$ cat config.mk
export PLATFORM = ihp-sg13g2
export DESIGN_NAME = mux_scan_ctrl_flat
export DESIGN_NICKNAME = d
export VERILOG_FILES = /design/src/rtl/mux_scan_ctrl_if.sv /design/src/rtl/mux_scan_ctrl.sv /design/src/flat_wrapper.sv
export SDC_FILE = /design/constraint.sdc
export NUM_CORES = 1
export LEC_CHECK = 0
export ABC_AREA = 1
export CELL_PAD_IN_SITES_DETAIL_PLACEMENT = 1
export CELL_PAD_IN_SITES_GLOBAL_PLACEMENT = 2
export CORE_ASPECT_RATIO = 0.9
export CORE_UTILIZATION = 35
export CTS_CLUSTER_SIZE = 7
export DETAILED_ROUTE_END_ITERATION = 6
export DONT_BUFFER_PORTS = 1
export PLACE_DENSITY_LB_ADDON = 0.1
export SLEW_MARGIN = 20
export SYNTH_ARGS = -nofsm -noshare
export SYNTH_HDL_FRONTEND = slang
export SYNTH_SLANG_ARGS = --single-unit
$ cat constraint.sdc
create_clock -name clk -period 1.08 [get_ports clk]
set_input_delay 0.216 -clock clk [delete_from_list [all_inputs] [get_ports clk]]
set_output_delay 0.216 -clock clk [all_outputs]
set_load 0.05 [all_outputs]
$ cat src/rtl/mux_scan_ctrl_if.sv
// Sample bus from the scan controller to downstream logic.
//   sample_valid : one-cycle pulse, sample present
//   sample_bit   : captured mux output
//   sample_ch    : channel tag of the sample
//   frame_done   : pulses with the sample of the last enabled channel
//   frame_parity : XOR of the sample bits of the last completed frame
interface mux_scan_ctrl_if;
  logic       sample_valid;
  logic       sample_bit;
  logic [1:0] sample_ch;
  logic       frame_done;
  logic       frame_parity;

  modport master (
    output sample_valid, sample_bit, sample_ch, frame_done, frame_parity
  );

  modport slave (
    input sample_valid, sample_bit, sample_ch, frame_done, frame_parity
  );
endinterface

$ cat src/rtl/mux_scan_ctrl.sv
// Round-robin channel sequencer for a 4:1 registered mux. Drives sel over the
// enabled channels, waits out the mux register latency plus a programmable
// dwell, then captures mux_out and presents it with its channel tag.
// Optional feature macro: MUX_SCAN_PARITY_EN (per-frame parity of samples).
// Ports:
//   clk, rst_n : clock, asynchronous active-low reset
//   start/stop : begin scanning (IDLE only) / end after current sample
//   mask       : channel enables, captured on accepted start
//   dwell      : extra settle cycles per channel, captured on accepted start
//   mux_out    : registered mux output
//   sel        : mux channel select (registered)
//   busy       : high whenever not IDLE
//   smp        : sample bus (master side)
module mux_scan_ctrl #(
  parameter int unsigned DWELL_W = 8
) (
  input  logic               clk,
  input  logic               rst_n,
  input  logic               start,
  input  logic               stop,
  input  logic [3:0]         mask,
  input  logic [DWELL_W-1:0] dwell,
  input  logic               mux_out,
  output logic [1:0]         sel,
  output logic               busy,
  mux_scan_ctrl_if.master    smp
);

  // One extra bit so dwell+1 never wraps at the maximum dwell.
  localparam int unsigned CNT_W = DWELL_W + 1;

  typedef enum logic [1:0] {
    IDLE   = 2'd0,
    SETTLE = 2'd1,
    SAMPLE = 2'd2
  } state_t;

  state_t             state;
  logic [3:0]         mask_q;
  logic [DWELL_W-1:0] dwell_q;
  logic [CNT_W-1:0]   cnt;
  logic               stop_q;
  logic               is_last_c;
  logic               stop_pend_c;

  // Lowest enabled channel in m.
  function automatic logic [1:0] lowest_ch(input logic [3:0] m);
    logic [1:0] r;
    r = 2'd0;
    for (int i = 3; i >= 0; i--) begin
      if (m[i]) r = 2'(i);
    end
    return r;
  endfunction

  // Highest enabled channel in m.
  function automatic logic [1:0] highest_ch(input logic [3:0] m);
    logic [1:0] r;
    r = 2'd0;
    for (int i = 0; i < 4; i++) begin
      if (m[i]) r = 2'(i);
    end
    return r;
  endfunction

  // Next enabled channel after cur, ascending with wrap; cur itself if alone.
  function automatic logic [1:0] next_ch(input logic [3:0] m, input logic [1:0] cur);
    logic [1:0] r;
    logic [1:0] c;
    r = cur;
    for (int i = 3; i >= 1; i--) begin
      c = cur + 2'(i);
      if (m[c]) r = c;
    end
    return r;
  endfunction

  assign is_last_c   = (sel == highest_ch(mask_q));
  assign stop_pend_c = stop_q | stop;

`ifdef MUX_SCAN_PARITY_EN
  logic par_acc;
`else
  assign smp.frame_parity = 1'b0;
`endif

  // Scan FSM with registered outputs.
  always_ff @(posedge clk or negedge rst_n) begin
    if (!rst_n) begin
      state            <= IDLE;
      mask_q           <= '0;
      dwell_q          <= '0;
      cnt              <= '0;
      stop_q           <= 1'b0;
      sel              <= 2'd0;
      busy             <= 1'b0;
      smp.sample_valid <= 1'b0;
      smp.sample_bit   <= 1'b0;
      smp.sample_ch    <= 2'd0;
      smp.frame_done   <= 1'b0;
`ifdef MUX_SCAN_PARITY_EN
      smp.frame_parity <= 1'b0;
      par_acc          <= 1'b0;
`endif
    end else begin
      smp.sample_valid <= 1'b0;
      smp.frame_done   <= 1'b0;
      case (state)
        IDLE: begin
          if (start && !stop && (mask != 4'd0)) begin
            mask_q  <= mask;
            dwell_q <= dwell;
            sel     <= lowest_ch(mask);
            cnt     <= CNT_W'(dwell) + CNT_W'(1);
            busy    <= 1'b1;
            stop_q  <= 1'b0;
            state   <= SETTLE;
`ifdef MUX_SCAN_PARITY_EN
            smp.frame_parity <= 1'b0;
            par_acc          <= 1'b0;
`endif
          end
        end
        SETTLE: begin
          if (stop) stop_q <= 1'b1;
          if (cnt == '0) state <= SAMPLE;
          else           cnt   <= cnt - CNT_W'(1);
        end
        SAMPLE: begin
          smp.sample_valid <= 1'b1;
          smp.sample_bit   <= mux_out;
          smp.sample_ch    <= sel;
          smp.frame_done   <= is_last_c;
`ifdef MUX_SCAN_PARITY_EN
          if (is_last_c) begin
            smp.frame_parity <= par_acc ^ mux_out;
            par_acc          <= 1'b0;
          end else begin
            par_acc <= par_acc ^ mux_out;
          end
`endif
          if (stop_pend_c) begin
            sel    <= 2'd0;
            busy   <= 1'b0;
            stop_q <= 1'b0;
            state  <= IDLE;
          end else begin
            sel   <= next_ch(mask_q, sel);
            cnt   <= CNT_W'(dwell_q) + CNT_W'(1);
            state <= SETTLE;
          end
        end
        default: state <= IDLE;
      endcase
    end
  end

endmodule

$ cat src/flat_wrapper.sv
// flat-port wrapper written by rule: the top's interface ports become plain ports
module mux_scan_ctrl_flat 
#(
  parameter int unsigned DWELL_W = 8
)
  (clk, rst_n, start, stop, mask, dwell, mux_out, sel, busy, smp_sample_valid, smp_sample_bit, smp_sample_ch, smp_frame_done, smp_frame_parity);
  mux_scan_ctrl_if smp_i ();
  input  logic clk;
  input  logic rst_n;
  input  logic start;
  input  logic stop;
  input  logic [3:0] mask;
  input  logic [DWELL_W-1:0] dwell;
  input  logic mux_out;
  output logic [1:0] sel;
  output logic busy;
  output wire logic [$bits(smp_i.sample_valid)-1:0] smp_sample_valid;
  output wire logic [$bits(smp_i.sample_bit)-1:0] smp_sample_bit;
  output wire logic [$bits(smp_i.sample_ch)-1:0] smp_sample_ch;
  output wire logic [$bits(smp_i.frame_done)-1:0] smp_frame_done;
  output wire logic [$bits(smp_i.frame_parity)-1:0] smp_frame_parity;
  assign smp_sample_valid = smp_i.sample_valid;
  assign smp_sample_bit = smp_i.sample_bit;
  assign smp_sample_ch = smp_i.sample_ch;
  assign smp_frame_done = smp_i.frame_done;
  assign smp_frame_parity = smp_i.frame_parity;
  mux_scan_ctrl #(.DWELL_W(DWELL_W)) u_core (.clk(clk), .rst_n(rst_n), .start(start), .stop(stop), .mask(mask), .dwell(dwell), .mux_out(mux_out), .sel(sel), .busy(busy), .smp(smp_i));
endmodule
$ cat ihp-sg13g2_excerpts/config.mk
# Some lines of ihp-sg13g2/config.mk
# A value set with ?= is a default, which the design's own settings replace.
export DONT_USE_CELLS += \
sg13g2_lgcp_1 \
sg13g2_sighold \
sg13g2_slgcp_1 \
sg13g2_dfrbp_2
export IO_PLACER_V ?= Metal2
export IO_PLACER_H ?= Metal3
export CORE_MARGIN ?= 17.5
export PLACE_DENSITY ?= 0.65
export MIN_ROUTING_LAYER    ?= Metal2
export MAX_ROUTING_LAYER    ?= Metal5
$ cat ihp-sg13g2_excerpts/tech.lef
# Some lines of ihp-sg13g2/lef/sg13g2_tech.lef
LAYER Metal2
  TYPE ROUTING ;
  DIRECTION VERTICAL ;
  PITCH 0.48 ;
  WIDTH 0.20 ;
END Metal2
LAYER Metal3
  TYPE ROUTING ;
  DIRECTION HORIZONTAL ;
  PITCH 0.42 ;
  WIDTH 0.20 ;
END Metal3
LAYER Metal4
  TYPE ROUTING ;
  DIRECTION VERTICAL ;
  PITCH 0.48 ;
  WIDTH 0.20 ;
END Metal4
LAYER Metal5
  TYPE ROUTING ;
  DIRECTION HORIZONTAL ;
  PITCH 0.42 ;
  WIDTH 0.20 ;
END Metal5
# Some lines of ihp-sg13g2/lef/sg13g2_stdcell.lef
SITE CoreSite
  CLASS CORE ;
  SIZE 0.48 BY 3.78 ;
END CoreSite
$ cat ihp-sg13g2_excerpts/setRC.tcl
# Some lines of ihp-sg13g2/setRC.tcl
# kohm/um and pF/um, for estimates until the routed wires are extracted.
set_layer_rc -layer Metal2 -resistance 2.53519E-03 -capacitance 1.69121E-04
set_layer_rc -layer Metal3 -resistance 1.54329E-03 -capacitance 1.82832E-04
set_layer_rc -layer Metal4 -resistance 6.31424E-04 -capacitance 1.66454E-04
set_layer_rc -layer Metal5 -resistance 6.84051E-04 -capacitance 8.57431E-05
set_wire_rc -signal -resistance 2.07259E-03 -capacitance 1.73072E-04
set_wire_rc -clock -resistance 2.48603E-03 -capacitance 1.44812E-04
$ cat ihp-sg13g2_excerpts/cells.lib
/* Parts of the Liberty data used for synthesis and timing (excerpt, values as in the source). It
   holds, for a selection of cell families, the type with the most total area after synthesis (run
   1). Some cells of the worst setup path after synthesis (run 1) are included. Delay tables are
   given for some arcs of that path. Where several tables fit an arc's edges, the slowest sets its
   delay; tables that set no delay on this path are left out. Other cells, attributes and tables are
   omitted. */
/* ihp-sg13g2/lib/sg13g2_stdcell_typ_1p20V_25C.lib */
library (sg13g2_stdcell_typ_1p20V_25C) {
  delay_model : table_lookup;
  capacitive_load_unit (1,pf);
  leakage_power_unit : "1pW";
  time_unit : "1ns";
  voltage_unit : "1V";
  input_threshold_pct_fall : 50;
  input_threshold_pct_rise : 50;
  nom_temperature : 25;
  nom_voltage : 1.2;
  output_threshold_pct_fall : 50;
  output_threshold_pct_rise : 50;
  slew_lower_threshold_pct_fall : 20;
  slew_lower_threshold_pct_rise : 20;
  slew_upper_threshold_pct_fall : 80;
  slew_upper_threshold_pct_rise : 80;
  operating_conditions (sg13g2_stdcell_typ_1p20V_25C) {
    process : 1;
    temperature : 25;
    voltage : 1.2;
  }
  lu_table_template (TIMING_DELAY_7x7ds1) {
    variable_1 : input_net_transition;
    variable_2 : total_output_net_capacitance;
  }
  cell (sg13g2_a21oi_1) {
    area : 9.072;
    pin (Y) {
      direction : "output";
      function : "!((A1*A2)+B1)";
      max_capacitance : 0.3;
      timing () {
        related_pin : "B1";
        timing_sense : negative_unate;
        timing_type : combinational;
        when : "(A1 * !A2)";
        cell_fall (TIMING_DELAY_7x7ds1) {
          index_1 ("0.0186, 0.0966, 0.174, 0.3294, 0.6408, 1.263, 2.5074");
          index_2 ("0.001, 0.0234, 0.039, 0.0648, 0.108, 0.18, 0.3");
          values ( \
            "0.0222611, 0.0743531, 0.10908, 0.166455, 0.262454, 0.422416, 0.68893", \
            "0.0440485, 0.120523, 0.158282, 0.216673, 0.31273, 0.47274, 0.739557", \
            "0.0556424, 0.155019, 0.199287, 0.263072, 0.361697, 0.521813, 0.78804", \
            "0.0705636, 0.206756, 0.263456, 0.340963, 0.451861, 0.618426, 0.885465", \
            "0.0902977, 0.282609, 0.35997, 0.462048, 0.600134, 0.793414, 1.07854", \
            "0.11463, 0.387467, 0.498386, 0.638619, 0.826027, 1.07259, 1.41312", \
            "0.142128, 0.521548, 0.682962, 0.887897, 1.14802, 1.48885, 1.93339" \
          );
        }
      }
    }
    pin (A1) {
      direction : "input";
      capacitance : 0.00301392;
    }
    pin (A2) {
      direction : "input";
      capacitance : 0.00304949;
    }
    pin (B1) {
      direction : "input";
      capacitance : 0.00287829;
    }
  }
  cell (sg13g2_dfrbpq_1) {
    area : 48.9888;
    cell_leakage_power : 510.516;
    pin (Q) {
      direction : "output";
      function : "IQ";
      max_capacitance : 0.3;
    }
    pin (CLK) {
      direction : "input";
      capacitance : 0.00276968;
    }
    pin (D) {
      direction : "input";
      capacitance : 0.00141962;
    }
    pin (RESET_B) {
      direction : "input";
      capacitance : 0.00508666;
    }
    ff (IQ,IQN) {
      clear : "RESET_B'";
      clocked_on : "CLK";
      next_state : "D";
    }
  }
  cell (sg13g2_inv_1) {
    area : 5.4432;
    cell_leakage_power : 63.0032;
    pin (Y) {
      direction : "output";
      function : "!(A)";
      max_capacitance : 0.3;
      timing () {
        related_pin : "A";
        timing_sense : negative_unate;
        timing_type : combinational;
        cell_rise (TIMING_DELAY_7x7ds1) {
          index_1 ("0.0186, 0.0966, 0.174, 0.3294, 0.6408, 1.263, 2.5074");
          index_2 ("0.001, 0.0234, 0.039, 0.0648, 0.108, 0.18, 0.3");
          values ( \
            "0.0205647, 0.0848969, 0.128137, 0.199515, 0.318905, 0.518173, 0.849492", \
            "0.0398334, 0.127379, 0.172342, 0.243951, 0.363448, 0.563548, 0.894211", \
            "0.0494593, 0.16103, 0.211237, 0.285953, 0.405855, 0.604919, 0.93662", \
            "0.06145, 0.213087, 0.276414, 0.363301, 0.491278, 0.693125, 1.02497", \
            "0.0755205, 0.288689, 0.374069, 0.487653, 0.64212, 0.86334, 1.20383", \
            "0.0904964, 0.386189, 0.508826, 0.663145, 0.869187, 1.1435, 1.52963", \
            "0.103076, 0.507299, 0.680755, 0.904929, 1.19043, 1.56201, 2.05537" \
          );
        }
      }
    }
    pin (A) {
      direction : "input";
      capacitance : 0.00286745;
    }
  }
  cell (sg13g2_nand2_1) {
    area : 7.2576;
    cell_leakage_power : 81.2456;
    pin (Y) {
      direction : "output";
      function : "!(A*B)";
      max_capacitance : 0.3;
    }
    pin (A) {
      direction : "input";
      capacitance : 0.00288593;
    }
    pin (B) {
      direction : "input";
      capacitance : 0.00297812;
    }
  }
  cell (sg13g2_o21ai_1) {
    area : 9.072;
    cell_leakage_power : 126.64;
    pin (Y) {
      direction : "output";
      function : "!((A1+A2)*B1)";
      max_capacitance : 0.3;
    }
    pin (A1) {
      direction : "input";
      capacitance : 0.00337155;
    }
    pin (A2) {
      direction : "input";
      capacitance : 0.0033406;
    }
    pin (B1) {
      direction : "input";
      capacitance : 0.00320963;
    }
  }
}
After elaboration in Yosys (flattened, before gate mapping) --
Index checks and enable logic that the tools add are counted.
Word-level totals: bits in registers 32, latch bits 0, RAM bits 0, ROM bits 0, bits of input ports 17, output and inout port bits 9, word-level logic and storage cells 80, memories 0
Cells by class: add/subtract/negate cells 6, multiply operators 0, div/mod/pow operators 0, order comparisons 3, equal/unequal tests 10, shifts and indexed selects 0, multiplexer cells 35, bitwise gates (word level) 1, reductions and logical operators 14
Operator list (count):
- 9-bit two-way mux | 3
- 9-bit case mux with 3 select lines | 1
- 2-bit two-way mux | 13
- 8-bit by 1-bit adder with 9-bit output, second input constant | 2
- 1-bit two-way mux | 11
- 9-bit logical NOT | 1
- 2-bit by 3-bit less-than comparator with 1-bit output, second input constant | 3
- 9-bit by 1-bit subtractor with 9-bit output, second input constant | 1
- 4-bit AND reduction | 2
- 1-bit binary-select mux with 2-bit select | 3
- 2-bit by 1-bit != test with 1-bit output, second input constant | 3
- 2-bit != test, second input constant | 3
- 2-bit case mux with 3 select lines | 1
- 3-bit AND reduction | 2
- 5-bit by 1-bit != test with 1-bit output, second input constant | 1
- 2-bit adder, second input constant | 2
- 2-bit case mux with 2 select lines | 1
- 2-bit AND reduction | 2
- 4-bit nonzero test | 1
- 1-bit case mux with 3 select lines | 1
- 3-bit nonzero test | 1
- 2-bit by 1-bit adder with 2-bit output, second input constant | 1
- 2-bit by 1-bit == test with 1-bit output, second input constant | 1
- 2-bit == test | 1
- 7 further kinds | 8

Depth between registers and ports, before layout --
Gate-level depths: netlist (run 1).
depth after elaboration 8, depth in mapped cells 12, mapped depth without buffers 11

Worst setup path before layout (run 1) --
OpenSTA, ideal clock, no wires.
path kind register -> register, from reg u_core.sel[0], to reg u_core.sel[0], setup time 0.129 ns, data arrival time 1.141 ns, required time 0.951 ns, slack -0.191 ns, stages on the path, launching flop included 10, path buffers 0, period minus slack after synthesis 1.271 ns, cell sequence dfrbpq_1 inv_1 nand2_1 a21oi_1 nand2b_1 nor2_1 nor3_1 o21ai_1 nor2_1 a21oi_1
Between the ends: word-level cells in the longest chain between the ends 7, elaborated cells between the ends (all ways) 16, classes of those cells add/sub (3); eq/ne (1); mux (11); reduce/logical (1)
Ends and longest elaborated chain:
- start, declared | RTL line mux_scan_ctrl.sv:24 | output logic [1:0] sel,
- start signal, assigned | RTL line mux_scan_ctrl.sv:113 | sel <= lowest_ch(mask);
- start signal, assigned | RTL line mux_scan_ctrl.sv:148 | sel <= next_ch(mask_q, sel);
- 2-bit adder | RTL line mux_scan_ctrl.sv:72 | c = cur + 2'(i);
- 1-bit binary-select mux with 2-bit select | RTL line mux_scan_ctrl.sv:73 | if (m[c]) r = c;
- 1-bit two-way mux (not written as such) | RTL line mux_scan_ctrl.sv:73
- 2-bit two-way mux (2 in a row) | RTL line mux_scan_ctrl.sv:73
- 2-bit two-way mux | RTL line mux_scan_ctrl.sv:142 | if (stop_pend_c) begin
- 2-bit case mux with 2 select lines | RTL line mux_scan_ctrl.sv:108 | case (state)
Several ways; a longest one is shown, not always the timed one. The select of a mux whose other input is x is not followed. A chain may end at the register's enable or synchronous reset.

Worst setup path after layout (run 1) --
from reg u_core.state[0], to reg u_core.cnt[6]
Between the ends: word-level cells in the longest chain between the ends 3, elaborated cells between the ends (all ways) 9, classes of those cells eq/ne (5); mux (1); reduce/logical (3)
Ends and longest elaborated chain:
- start, declared | RTL line mux_scan_ctrl.sv:38 | state_t state;
- start signal, assigned | RTL line mux_scan_ctrl.sv:90 | state <= IDLE;
- start signal, assigned | RTL line mux_scan_ctrl.sv:117 | state <= SETTLE;
- start signal, assigned | RTL line mux_scan_ctrl.sv:126 | if (cnt == '0) state <= SAMPLE;
- 2-bit == test (tied with other cells) | RTL line mux_scan_ctrl.sv:108
- 2-bit != test (no line) (tied with other cells)
- 4-bit AND reduction (no line)
- end signal, assigned | RTL line mux_scan_ctrl.sv:114 | cnt <= CNT_W'(dwell) + CNT_W'(1);
- end signal, assigned | RTL line mux_scan_ctrl.sv:127 | else cnt <= cnt - CNT_W'(1);
- end signal, assigned | RTL line mux_scan_ctrl.sv:149 | cnt <= CNT_W'(dwell_q) + CNT_W'(1);
- end, declared | RTL line mux_scan_ctrl.sv:41 | logic [CNT_W-1:0] cnt;
Several ways; a longest one is shown, not always the timed one.

Use of the excerpt's cells after synthesis (run 1) --
Instances and area:
- dfrbpq_1 | count 32, area 1567.6 µm²
- nand2_1 | count 56, area 406.4 µm²
- o21ai_1 | count 29, area 263.1 µm²
- inv_1 | count 32, area 174.2 µm²
- a21oi_1 | count 14, area 127.0 µm²
- other types (21) | count 84, area 867.2 µm²
- total | count 247, area 3405.6 µm²

Slew, load and delay along the worst setup path after synthesis (run 1) --
OpenSTA, ideal clock, no wires.
Launch: path kind register -> register, clock arrival at the launching flip-flop 0.0000 ns
Arc by arc:
- dfrbpq_1 | arc CLK -> Q, edges rise -> fall, input transition 0.0000 ns, fanout 7, load capacitance 0.0703 pF, arc delay 0.3041 ns, arrival at the output 0.3041 ns
- inv_1 | arc A -> Y, edges fall -> rise, input transition 0.2185 ns, fanout 8, load capacitance 0.0258 pF, arc delay 0.1842 ns, arrival at the output 0.4882 ns
- nand2_1 | arc A -> Y, edges rise -> fall, input transition 0.1480 ns, fanout 2, load capacitance 0.0059 pF, arc delay 0.0895 ns, arrival at the output 0.5777 ns
- a21oi_1 | arc A1 -> Y, edges fall -> rise, input transition 0.0678 ns, fanout 2, load capacitance 0.0053 pF, arc delay 0.0892 ns, arrival at the output 0.6668 ns
- nand2b_1 | arc A_N -> Y, edges rise -> rise, input transition 0.1001 ns, fanout 2, load capacitance 0.0061 pF, arc delay 0.1014 ns, arrival at the output 0.7682 ns
- nor2_1 | arc A -> Y, edges rise -> fall, input transition 0.0552 ns, fanout 1, load capacitance 0.0028 pF, arc delay 0.0425 ns, arrival at the output 0.8107 ns
- nor3_1 | arc C -> Y, edges fall -> rise, input transition 0.0271 ns, fanout 3, load capacitance 0.0099 pF, arc delay 0.1379 ns, arrival at the output 0.9486 ns
- o21ai_1 | arc B1 -> Y, edges rise -> fall, input transition 0.1628 ns, fanout 2, load capacitance 0.0061 pF, arc delay 0.0909 ns, arrival at the output 1.0395 ns
- nor2_1 | arc A -> Y, edges fall -> rise, input transition 0.0714 ns, fanout 1, load capacitance 0.0030 pF, arc delay 0.0698 ns, arrival at the output 1.1093 ns
- a21oi_1 | arc B1 -> Y, edges rise -> fall, input transition 0.0486 ns, fanout 1, load capacitance 0.0014 pF, arc delay 0.0318 ns, arrival at the output 1.1411 ns
End of the path: data arrival time 1.1411 ns, required time 0.9505 ns, slack -0.1906 ns

==> out/results.tsv, run 1 <==
metric	value	unit
Vias/cell	5.32	
htree depth	3	
wire length on Metal2	3840	µm
Core ar.	9410	µm²
IO Count	26	
Synth Cell Area	3410	µm²
RSZ-0062 raised after global routing	true	
status	complete, but fails checks	
pre-CTS setup slack	-0.212	ns
clk slew on worst S/H paths	0.04	ns
Worst setup EP type	flop	
fin nets	354	
WP data required	1.19	ns
Leakage	300	nW
Tapcells	0	
most frequent cells in the layout	79 x buf_1, 45 x nand2_1, 30 x inv_1	
Post-CTS Hold Fix Bufs	0	
CP arrival	1.34	ns
antenna violations before repair	0	
PortBufs	0	
DR iter-0 viols	76	
worst IR drop on VDD	14.1	mV
Placement Cell Area	3930	µm²
die height	129	µm
Final min period	1.23	ns
initial core utilization	0.362	
diodes inserted	0	
Syn Area/Cell	13.8	µm²
worst hold slack	0.0851	ns
Yosys cell types	26	
Least-Margin Pin Slew	0.245	ns
PwrDens	1160	nW/µm²
via count	1815	
total clock sinks	32	
# rows	24	
yosys warns	1	
r2r endpoint	u_core.cnt[6]	
# Max-Cap Violations	0	
CP Cell Sequence	inv_4 > nand2_2 > buf_1 > nand2_2 > nand2_2 > nand3_1 > buf_2 > nor3_2 > buf_2 > nand2_2 > nand2_2 > nand3_1 > a21oi_2	
CP peak stage delay	0.21	ns
Metal4 wire length	36	µm
Slew HR	0.902	
clock skew	0.00467	ns
Die X	139	µm
first drt pass iteration count	4	
total congestion overflow	0	
internal reg-to-reg setup slack	-0.15	ns
worst-case clock buffer depth	2	
share of layout cells above drive strength 1	0.176	
Final Setup Violations	12	
Clock Latency Late Sink	0.23	ns
DIE AREA	17900	µm²
Crit path max-delay family	simple AND/OR/NAND/NOR gates	
R2R Path Start	u_core.state[0]	
Max Slew Vio Count	0	
fmax	814	MHz
Detailed Place HPWL	5540	µm
cells on worst reg2reg path	13	
CTS buffer count	9	
setup ws final	-0.148	ns
Worst Path Max Fanout	4	
Layout Area Growth over Synthesis	29.0	%
Hold Path Class	input pin to asynchronous set/reset pin	
Startpoint Class	flop	
vias in the first global route	1906	
max-fanout violation count	0	
CP Class	flop to flop	
post-route cell area	4390	µm²
final hold violations	0	
total power	5.08	mW
global-route wire length before repair	11800	µm
post-synthesis sequential area ratio	0.460	
cell repeated most along the worst path	nand2_2	
DR WL Metal3	3510	µm
Crit-path slowest cell	dfrbpq_2	
Final Wtd Congestion	0.466	
Tcrit/Tclk final	1.14	
commonest non-fill, non-tap cell in the layout	buf_1	
cell count after synthesis	247	
Syn Nets	264	
wirelength, routed	7390	µm
drt wl/cell	21.7	µm
sum of buffers and inverters on the critical path	4	
DRC errors left	0	
Tot GR Track Use	0.0612	
#FFs+latches synth	32	
clock root buffer	buf_4	
failing checks	setup timing	
CTS tree	built	
antenna-violating nets left	0	
largest net degree at the start of global routing	33	
[sequential cells by signal (all words and copies together) (netlist names)]
signal	cells
u_core.smp.sample_ch	2
u_core.stop_q	1
u_core.smp.sample_bit	1
u_core.cnt	9
u_core.sel	2
u_core.smp.sample_valid	1
u_core.smp.frame_done	1
u_core.state	2
u_core.busy	1
u_core.dwell_q	8
u_core.mask_q	4
[cell usage after synthesis]
cell type | n | area share
a21o_1 | 3 | 0.011
a21oi_1 | 14 | 0.037
a21oi_2 | 2 | 0.0085
a22oi_1 | 2 | 0.0064
buf_1 | 6 | 0.013
buf_8 | 2 | 0.014
dfrbpq_1 | 32 | 0.46
inv_1 | 32 | 0.051
inv_2 | 2 | 0.0043
inv_4 | 1 | 0.0032
mux2_1 | 4 | 0.021
nand2_1 | 56 | 0.12
nand2_2 | 2 | 0.0064
nand2b_1 | 6 | 0.016
nand3_1 | 16 | 0.043
nand3b_1 | 4 | 0.015
nand4_1 | 3 | 0.0096
nor2_1 | 17 | 0.036
nor2_2 | 4 | 0.013
nor2b_1 | 1 | 0.0027
nor3_1 | 3 | 0.0080
nor3_2 | 1 | 0.0048
o21ai_1 | 29 | 0.077
tielo | 1 | 0.0021
xnor2_1 | 3 | 0.013
xor2_1 | 1 | 0.0043
[how the worst max path moves through the flow]
stage                     depth (start not counted)            end       startpoint
after global routing                             13  u_core.cnt[7]  u_core.state[0]
after detailed placement                         11  u_core.sel[0]  u_core.state[0]
after CTS                                        13  u_core.cnt[4]  u_core.state[0]
final                                            13  u_core.cnt[6]  u_core.state[0]
after floorplan                                   9  u_core.cnt[2]    u_core.cnt[1]
after global placement                           11  u_core.sel[0]  u_core.state[0]
[where the power goes]
| part | switching, mW | internal (mW) | total (mW) |
|---|---|---|---|
| sequential | 0.253 | 2.28 | 2.54 |
| clock | 0.320 | 0.367 | 0.687 |
| combinational | 0.965 | 0.889 | 1.85 |
| total | 1.54 | 3.54 | 5.08 |
[layer usage]
layer   up-vias  part of all wire  track usage
Metal5        -                 0            0
Metal4        0            0.0049            0
Metal3        8              0.47        0.104
Metal2      800              0.52        0.147
Metal1     1007                 -            -
[area by class of cell]
cell class / count / area (µm²)
fillers: 706 / 5010
tie cells: 1 / 7.26
repair buffers: 87 / 807
clock buffers: 15 / 174
flip-flops and latches: 32 / 1580
multi-input cells: 171 / 1610
inverters: 35 / 214
[per-stage QoR]
step / TNS [ns] / util / instances
after floorplan: -0.642 / - / 247
after global placement: -1.70 / 0.418 / 310
after detailed placement: -1.92 / 0.418 / 310
after CTS: -1.38 / 0.460 / 336
after global routing: -2.50 / 0.467 / 341
final: -1.19 / 0.467 / 341
[logic make-up after synthesis]
group,Yosys count,share of synthesized area
AND/OR/NAND/NOR,113,0.273
AO/OA/AOI/OAI,50,0.141
buffers and inverters,43,0.0852
flip-flops,32,0.460
XOR/XNOR,4,0.0170
multiplexers,4,0.0213
other,1,0.00213
[what timing repair did]
item | in CTS | in global routing
resized for setup | 20 | 8
pin swaps | 9 | 13
setup buffers | 11 | 5
endpoints found under the setup margin | 13 | 13
Note: power is estimated with default switching activity, not from simulation.
==> run 2, diff against run 1 <==
Settings changed: ABC_AREA 1 to unset, CORE_UTILIZATION 35 to 37.
==> out/results.tsv, run 2 <==
metric	value	unit	change
status	complete, but fails checks		
failing checks	setup timing		
Final min period	1.22	ns	-0.00570 ns
Max Slew Vio Count	0		unchanged
area share of the largest cell type after synthesis	0.442		-0.0184
clock root buffer	buf_4		
Post-synth top cells	32 x dfrbpq_1, 23 x o21ai_1, 21 x mux2_1		
largest net degree at the start of global routing	33		unchanged
largest registers	u_core.cnt x9, u_core.dwell_q x8, u_core.mask_q x4		
cell count after synthesis	225		-8.9%
# Max-Cap Violations	0		unchanged
Tot GR Track Use	0.0657		+0.00451
Slew HR	0.898		-0.00487
commonest non-fill, non-tap cell in the layout	buf_1		
Post-CTS Hold Fix Bufs	0		unchanged
Largest register FFs	9		unchanged
total congestion overflow	0		unchanged
# rows	24		unchanged
initial core utilization	0.381		+0.0186
fmax	818	MHz	+0.47%
vias in the first global route	1973		+3.5%
Core ar.	9320	µm²	-0.93%
antenna-violating nets left	0		unchanged
top post-synthesis cells by area	dfrbpq_1 44%, mux2_1 11%, o21ai_1 5.9%		
WP data required	1.18	ns	about the same
Detailed Place HPWL	6190	µm	+12%
Yosys cell types	31		+19%
DRC errors left	0		unchanged
Syn Nets	242		-8.3%
Final Wtd Congestion	0.480		+3.1%
Net Sw Frac	0.287		-0.0162
Net Sw Power	1.26	mW	-18%
worst hold slack	0.0886	ns	+0.00350 ns
first drt pass iteration count	4		unchanged
Tcrit/Tclk final	1.13		-0.00528
Yosys top cell by area	dfrbpq_1		
largest register by flop count	u_core.cnt		
total power	4.40	mW	-13%
max-fanout violation count	0		unchanged
Final Setup Violations	9		-3
CTS tree	built		
Startpoint Class	flop		
diodes inserted	0		unchanged
Seq pwr share	0.562		+0.062
Worst setup EP type	flop		
#FFs+latches synth	32		unchanged
IO Count	26		unchanged
worst-case clock buffer depth	2		unchanged
PwrDens	1050	nW/µm²	-8.8%
most frequent cells in the layout	53 x buf_1, 28 x dfrbpq_1, 23 x o21ai_1		
total internal power	3.14	mW	-11%
count leader, synth	dfrbpq_1		
CP Class	flop to flop		
clock skew	0.00410	ns	-0.000571 ns
RSZ-0062 raised after global routing	true		
post-synthesis sequential area ratio	0.442		-0.0184
via count	1791		-1.3%
fillers	676		-4.2%
Die X	138	µm	-0.55%
total clock sinks	32		unchanged
Vias/cell	6.15		+16%
htree depth	3		unchanged
clk slew on worst S/H paths	0.04	ns	about the same
Clk pwr share	0.154		+0.019
CP arrival	1.32	ns	-0.02 ns
Comb power frac	0.284		-0.081
CTS buffer count	9		unchanged
Placement Cell Area	3820	µm²	-2.8%
Layout Area Growth over Synthesis	17.5	%	
Worst Path Max Fanout	5		+1
DR iter-0 viols	101		+33%
yosys warns	1		unchanged
global-route wire length before repair	12700	µm	+7.7%
post-route cell area	4170	µm²	-5.1%
Tapcells	0		unchanged
final hold violations	0		unchanged
worst IR drop on VDD	23.0	mV	+63%
drt wl/cell	27.6	µm	+27%
PortBufs	0		unchanged
antenna violations before repair	0		unchanged
Hold Path Class	input pin to asynchronous set/reset pin		
wirelength, routed	8020	µm	+8.6%
Syn Area/Cell	15.8	µm²	+14%
die height	128	µm	-0.54%
fin nets	304		-14%
share of layout cells above drive strength 1	0.151		-0.0248
Clock Latency Late Sink	0.22	ns	about the same
Synth Cell Area	3550	µm²	+4.2%
Least-Margin Pin Slew	0.257	ns	+0.0122 ns
top_reg_cell synth	dfrbpq_1		
Non-Filler Instances	291		-15%
setup ws final	-0.142	ns	+0.00570 ns
DIE AREA	17700	µm²	-1.1%
Leakage	311	nW	+3.8%
cell total after placement	261		-16%
-- run 2: changes by cell type after synthesis, moves of 5 or more --
cell,previous run,this run
a21oi_1,14,19
a221oi_1,0,5
and2_1,0,5
inv_1,32,16
mux2_1,4,21
nand2_1,56,18
nand3_1,16,5
nor3_1,3,10
nor4_1,0,6
o21ai_1,29,23
-- run 2: timing repair --
item	CTS	global route
setup buffers	11	5
pin swaps	8	14
setup endpoints to repair	18	20
resized for setup	9	9
endpoints found under the hold margin	0	0
-- run 2: layer usage --
layer / global-route usage / vias up / wire length [µm]
Metal2: 0.163 / 833 / 4190
Metal4: 0.00166 / 0 / 86
Metal3: 0.106 / 19 / 3750
Metal5: 0 / - / 0
Metal1: - / 939 / -
-- run 2: area by class of cell --
| type | instances | area, µm² | share of cell area |
|---|---|---|---|
| clock buffer | 15 | 174 | 0.0418 |
| multi-input combinational | 165 | 1810 | 0.435 |
| timing repair buffer | 60 | 490 | 0.117 |
| inverter | 18 | 109 | 0.0261 |
| sequential | 32 | 1570 | 0.378 |
| tie | 1 | 7.26 | 0.00174 |
-- run 2: power by group through the flow --
stage	clock (mW)	combinational [mW]	sequential [mW]
final	0.679	1.25	2.47
after global routing	0.748	1.38	2.51
after CTS	0.693	1.24	2.47
after detailed placement	0	1.19	2.48
after global placement	0	1.13	2.45
after floorplan	0	0.817	2.47
-- run 2: kinds of logic after synthesis --
group / share of synthesized area
compound gates: 0.140
xor+xnor: 0.0327
buf+inv: 0.0517
flops: 0.442
mux: 0.107
other cells: 0.00205
simple gates: 0.224
-- run 2: final timing paths --
kind,startpoint,endpoint,slack [ns],cells past startpoint
min,rst_n,u_core.cnt[6],0.09,0
max reg2reg,u_core.state[0],u_core.cnt[5],-0.14,8
max,u_core.state[0],u_core.cnt[5],-0.14,8
min reg2reg,u_core.cnt[8],u_core.cnt[8],0.30,2
max in group asynchronous,rst_n,u_core.sel[0],0.96,0
min in group clk,dwell[6],u_core.dwell_q[6],0.09,2
-- run 2: per-stage QoR --
step	util	setup TNS [ns]	worst slack, ns
after floorplan	-	-0.0592	-0.0366
after global placement	0.410	-0.519	-0.0778
after detailed placement	0.410	-1.36	-0.188
after CTS	0.443	-0.813	-0.141
after global routing	0.447	-1.59	-0.206
final	0.447	-0.831	-0.142
-- run 2: critical path, cell delays in order (launching register included) --
cell	delay [ns]
dfrbpq_2	0.19
nand2b_2	0.14
buf_4	0.11
inv_4	0.04
buf_1	0.09
mux2_1	0.19
a221oi_1	0.15
or2_1	0.11
a221oi_1	0.08
==> run 3, diff against run 2 <==
Settings changed: HOLD_SLACK_MARGIN set to 0.12.
==> out/results.tsv, run 3 (synthesized netlist as in run 2, its figures left out) <==
metric	value	unit	change
status	complete, but fails checks		
failing checks	fanout limit, setup timing		
worst IR drop on VDD	23.7	mV	+2.8%
cell repeated most along the worst path	a221oi_1		
Final Setup Violations	9		unchanged
Startpoint Class	flop		
Crit path max-delay family	simple AND/OR/NAND/NOR gates		
share of layout cells above drive strength 1	0.144		-0.00694
Slew HR	0.898		about the same
commonest non-fill, non-tap cell in the layout	buf_1		
fillers	660		-2.4%
Largest register FFs	9		unchanged
PwrDens	1010	nW/µm²	-4.6%
total power	4.45	mW	+1.3%
clock skew	0.00526	ns	+0.00116 ns
WP data required	1.18	ns	about the same
DRC errors left	0		unchanged
final hold violations	0		unchanged
Placement Cell Area	3820	µm²	unchanged
via count	1850		+3.3%
Worst setup EP type	flop		
r2r endpoint	u_core.cnt[5]		
Max Slew Vio Count	0		unchanged
setup ws final	-0.140	ns	+0.00223 ns
post-route cell area	4430	µm²	+6.1%
Leakage	302	nW	-3.0%
sum of buffers and inverters on the critical path	3		unchanged
DR iter-0 viols	119		+18%
clock root buffer	buf_4		
cells on worst reg2reg path	8		unchanged
R2R Path Start	u_core.state[0]		
DIE AREA	17700	µm²	unchanged
Crit-path slowest cell	dfrbpq_2		
cell total after placement	261		unchanged
die height	128	µm	unchanged
Worst Path Max Fanout	5		unchanged
PortBufs	0		unchanged
CP arrival	1.32	ns	about the same
Tapcells	0		unchanged
htree depth	3		unchanged
antenna violations before repair	0		unchanged
clk slew on worst S/H paths	0.04	ns	about the same
Core ar.	9320	µm²	unchanged
most frequent cells in the layout	54 x buf_1, 28 x dfrbpq_1, 23 x o21ai_1		
internal reg-to-reg setup slack	-0.14	ns	about the same
CP peak stage delay	0.19	ns	about the same
wirelength, routed	8280	µm	+3.3%
global-route wire length before repair	13000	µm	+2.4%
Non-Filler Instances	305		+4.8%
fin nets	318		+4.6%
Tcrit/Tclk final	1.13		-0.00207
# Max-Cap Violations	0		unchanged
largest registers	u_core.cnt x9, u_core.dwell_q x8, u_core.mask_q x4		
Hold Path Class	input pin to asynchronous set/reset pin		
Final Wtd Congestion	0.480		unchanged
antenna-violating nets left	0		unchanged
vias in the first global route	2040		+3.4%
total clock sinks	32		unchanged
CP Class	flop to flop		
Die X	138	µm	unchanged
Layout Area Growth over Synthesis	24.8	%	
Register Area	1570	µm²	unchanged
drt wl/cell	27.2	µm	-1.5%
pre-CTS setup slack	-0.188	ns	unchanged
RSZ-0062 raised after global routing	true		
worst-case clock buffer depth	2		unchanged
IO Count	26		unchanged
initial core utilization	0.381		unchanged
max-fanout violation count	1		+1
Clock Latency Late Sink	0.23	ns	about the same
Vias/cell	6.07		-1.4%
worst hold slack	0.192	ns	+0.103 ns
Final min period	1.22	ns	-0.00223 ns
first drt pass iteration count	4		unchanged
Least-Margin Pin Slew	0.257	ns	-0.000372 ns
CTS buffer count	9		unchanged
# rows	24		unchanged
CTS tree	built		
area of the multi-input gates	1810	µm²	unchanged
Detailed Place HPWL	6190	µm	unchanged
largest register by flop count	u_core.cnt		
CP Cell Sequence	nand2b_2 > buf_4 > inv_4 > buf_1 > mux2_1 > a221oi_1 > or2_1 > a221oi_1		
Tot GR Track Use	0.0669		+0.00121
fmax	820	MHz	+0.18%
total congestion overflow	0		unchanged
largest net degree at the start of global routing	33		unchanged
diodes inserted	0		unchanged
## run 3: changes by cell type in the layout (fill, tap and decap cells not counted)
| cell | change |
|---|---|
| dlygate4sd3_1 | +13 |
| buf_1 | +1 |
| buf_2 | -1 |
| buf_16 | +1 |
## run 3: layout make-up
type | count | share of cell area
repair buffers | 74 | 0.169
clock buffers | 15 | 0.0394
multi-input cells | 165 | 0.410
flip-flops and latches | 32 | 0.356
tie cells | 1 | 0.00164
inverters | 18 | 0.0246
## run 3: metal layers
layer / share of wire / wire length (µm) / GRT usage / vias up
Metal5: 0 / 0 / 0 / -
Metal4: 0.0087 / 72 / 0 / 0
Metal3: 0.47 / 3870 / 0.108 / 19
Metal2: 0.52 / 4340 / 0.168 / 862
Metal1: - / - / - / 969
## run 3: worst register-to-register path, stage by stage (launching register included)
cell	delay (ns)
dfrbpq_2	0.19
nand2b_2	0.14
buf_4	0.11
inv_4	0.04
buf_1	0.09
mux2_1	0.19
a221oi_1	0.15
or2_1	0.11
a221oi_1	0.08
## run 3: how the worst max path moves through the flow
stage / startpoint / end / slack (ns) / cells after the start
2_1_floorplan: u_core.state[0] / u_core.cnt[5] / -0.04 / 7
3_3_place_gp: u_core.dwell_q[1] / u_core.cnt[3] / -0.08 / 6
3_5_place_dp: u_core.state[0] / u_core.cnt[5] / -0.19 / 7
4_1_cts: u_core.state[0] / u_core.cnt[5] / -0.14 / 7
5_1_grt: u_core.cnt[1] / u_core.cnt[5] / -0.21 / 7
6_report: u_core.state[0] / u_core.cnt[5] / -0.14 / 8
## run 3: through the flow
step / util / TNS (ns)
floorplan: - / -0.0592
CTS: 0.466 / -0.813
finish: 0.475 / -0.836
global placement: 0.410 / -0.519
global route: 0.475 / -1.60
detailed placement: 0.410 / -1.36
## run 3: timing repair
item / in CTS / in global routing
setup endpoints to repair: 18 / 20
setup buffers: 11 / 5
resized for setup: 9 / 8
hold endpoints to repair: 45 / 32
pin swaps: 8 / 14
hold buffers: 13 / 1
## run 3: power breakdown
group	internal [mW]	switching, mW
Sequential	2.19	0.279
Clock	0.367	0.314
Combinational	0.608	0.693
Total	3.17	1.29
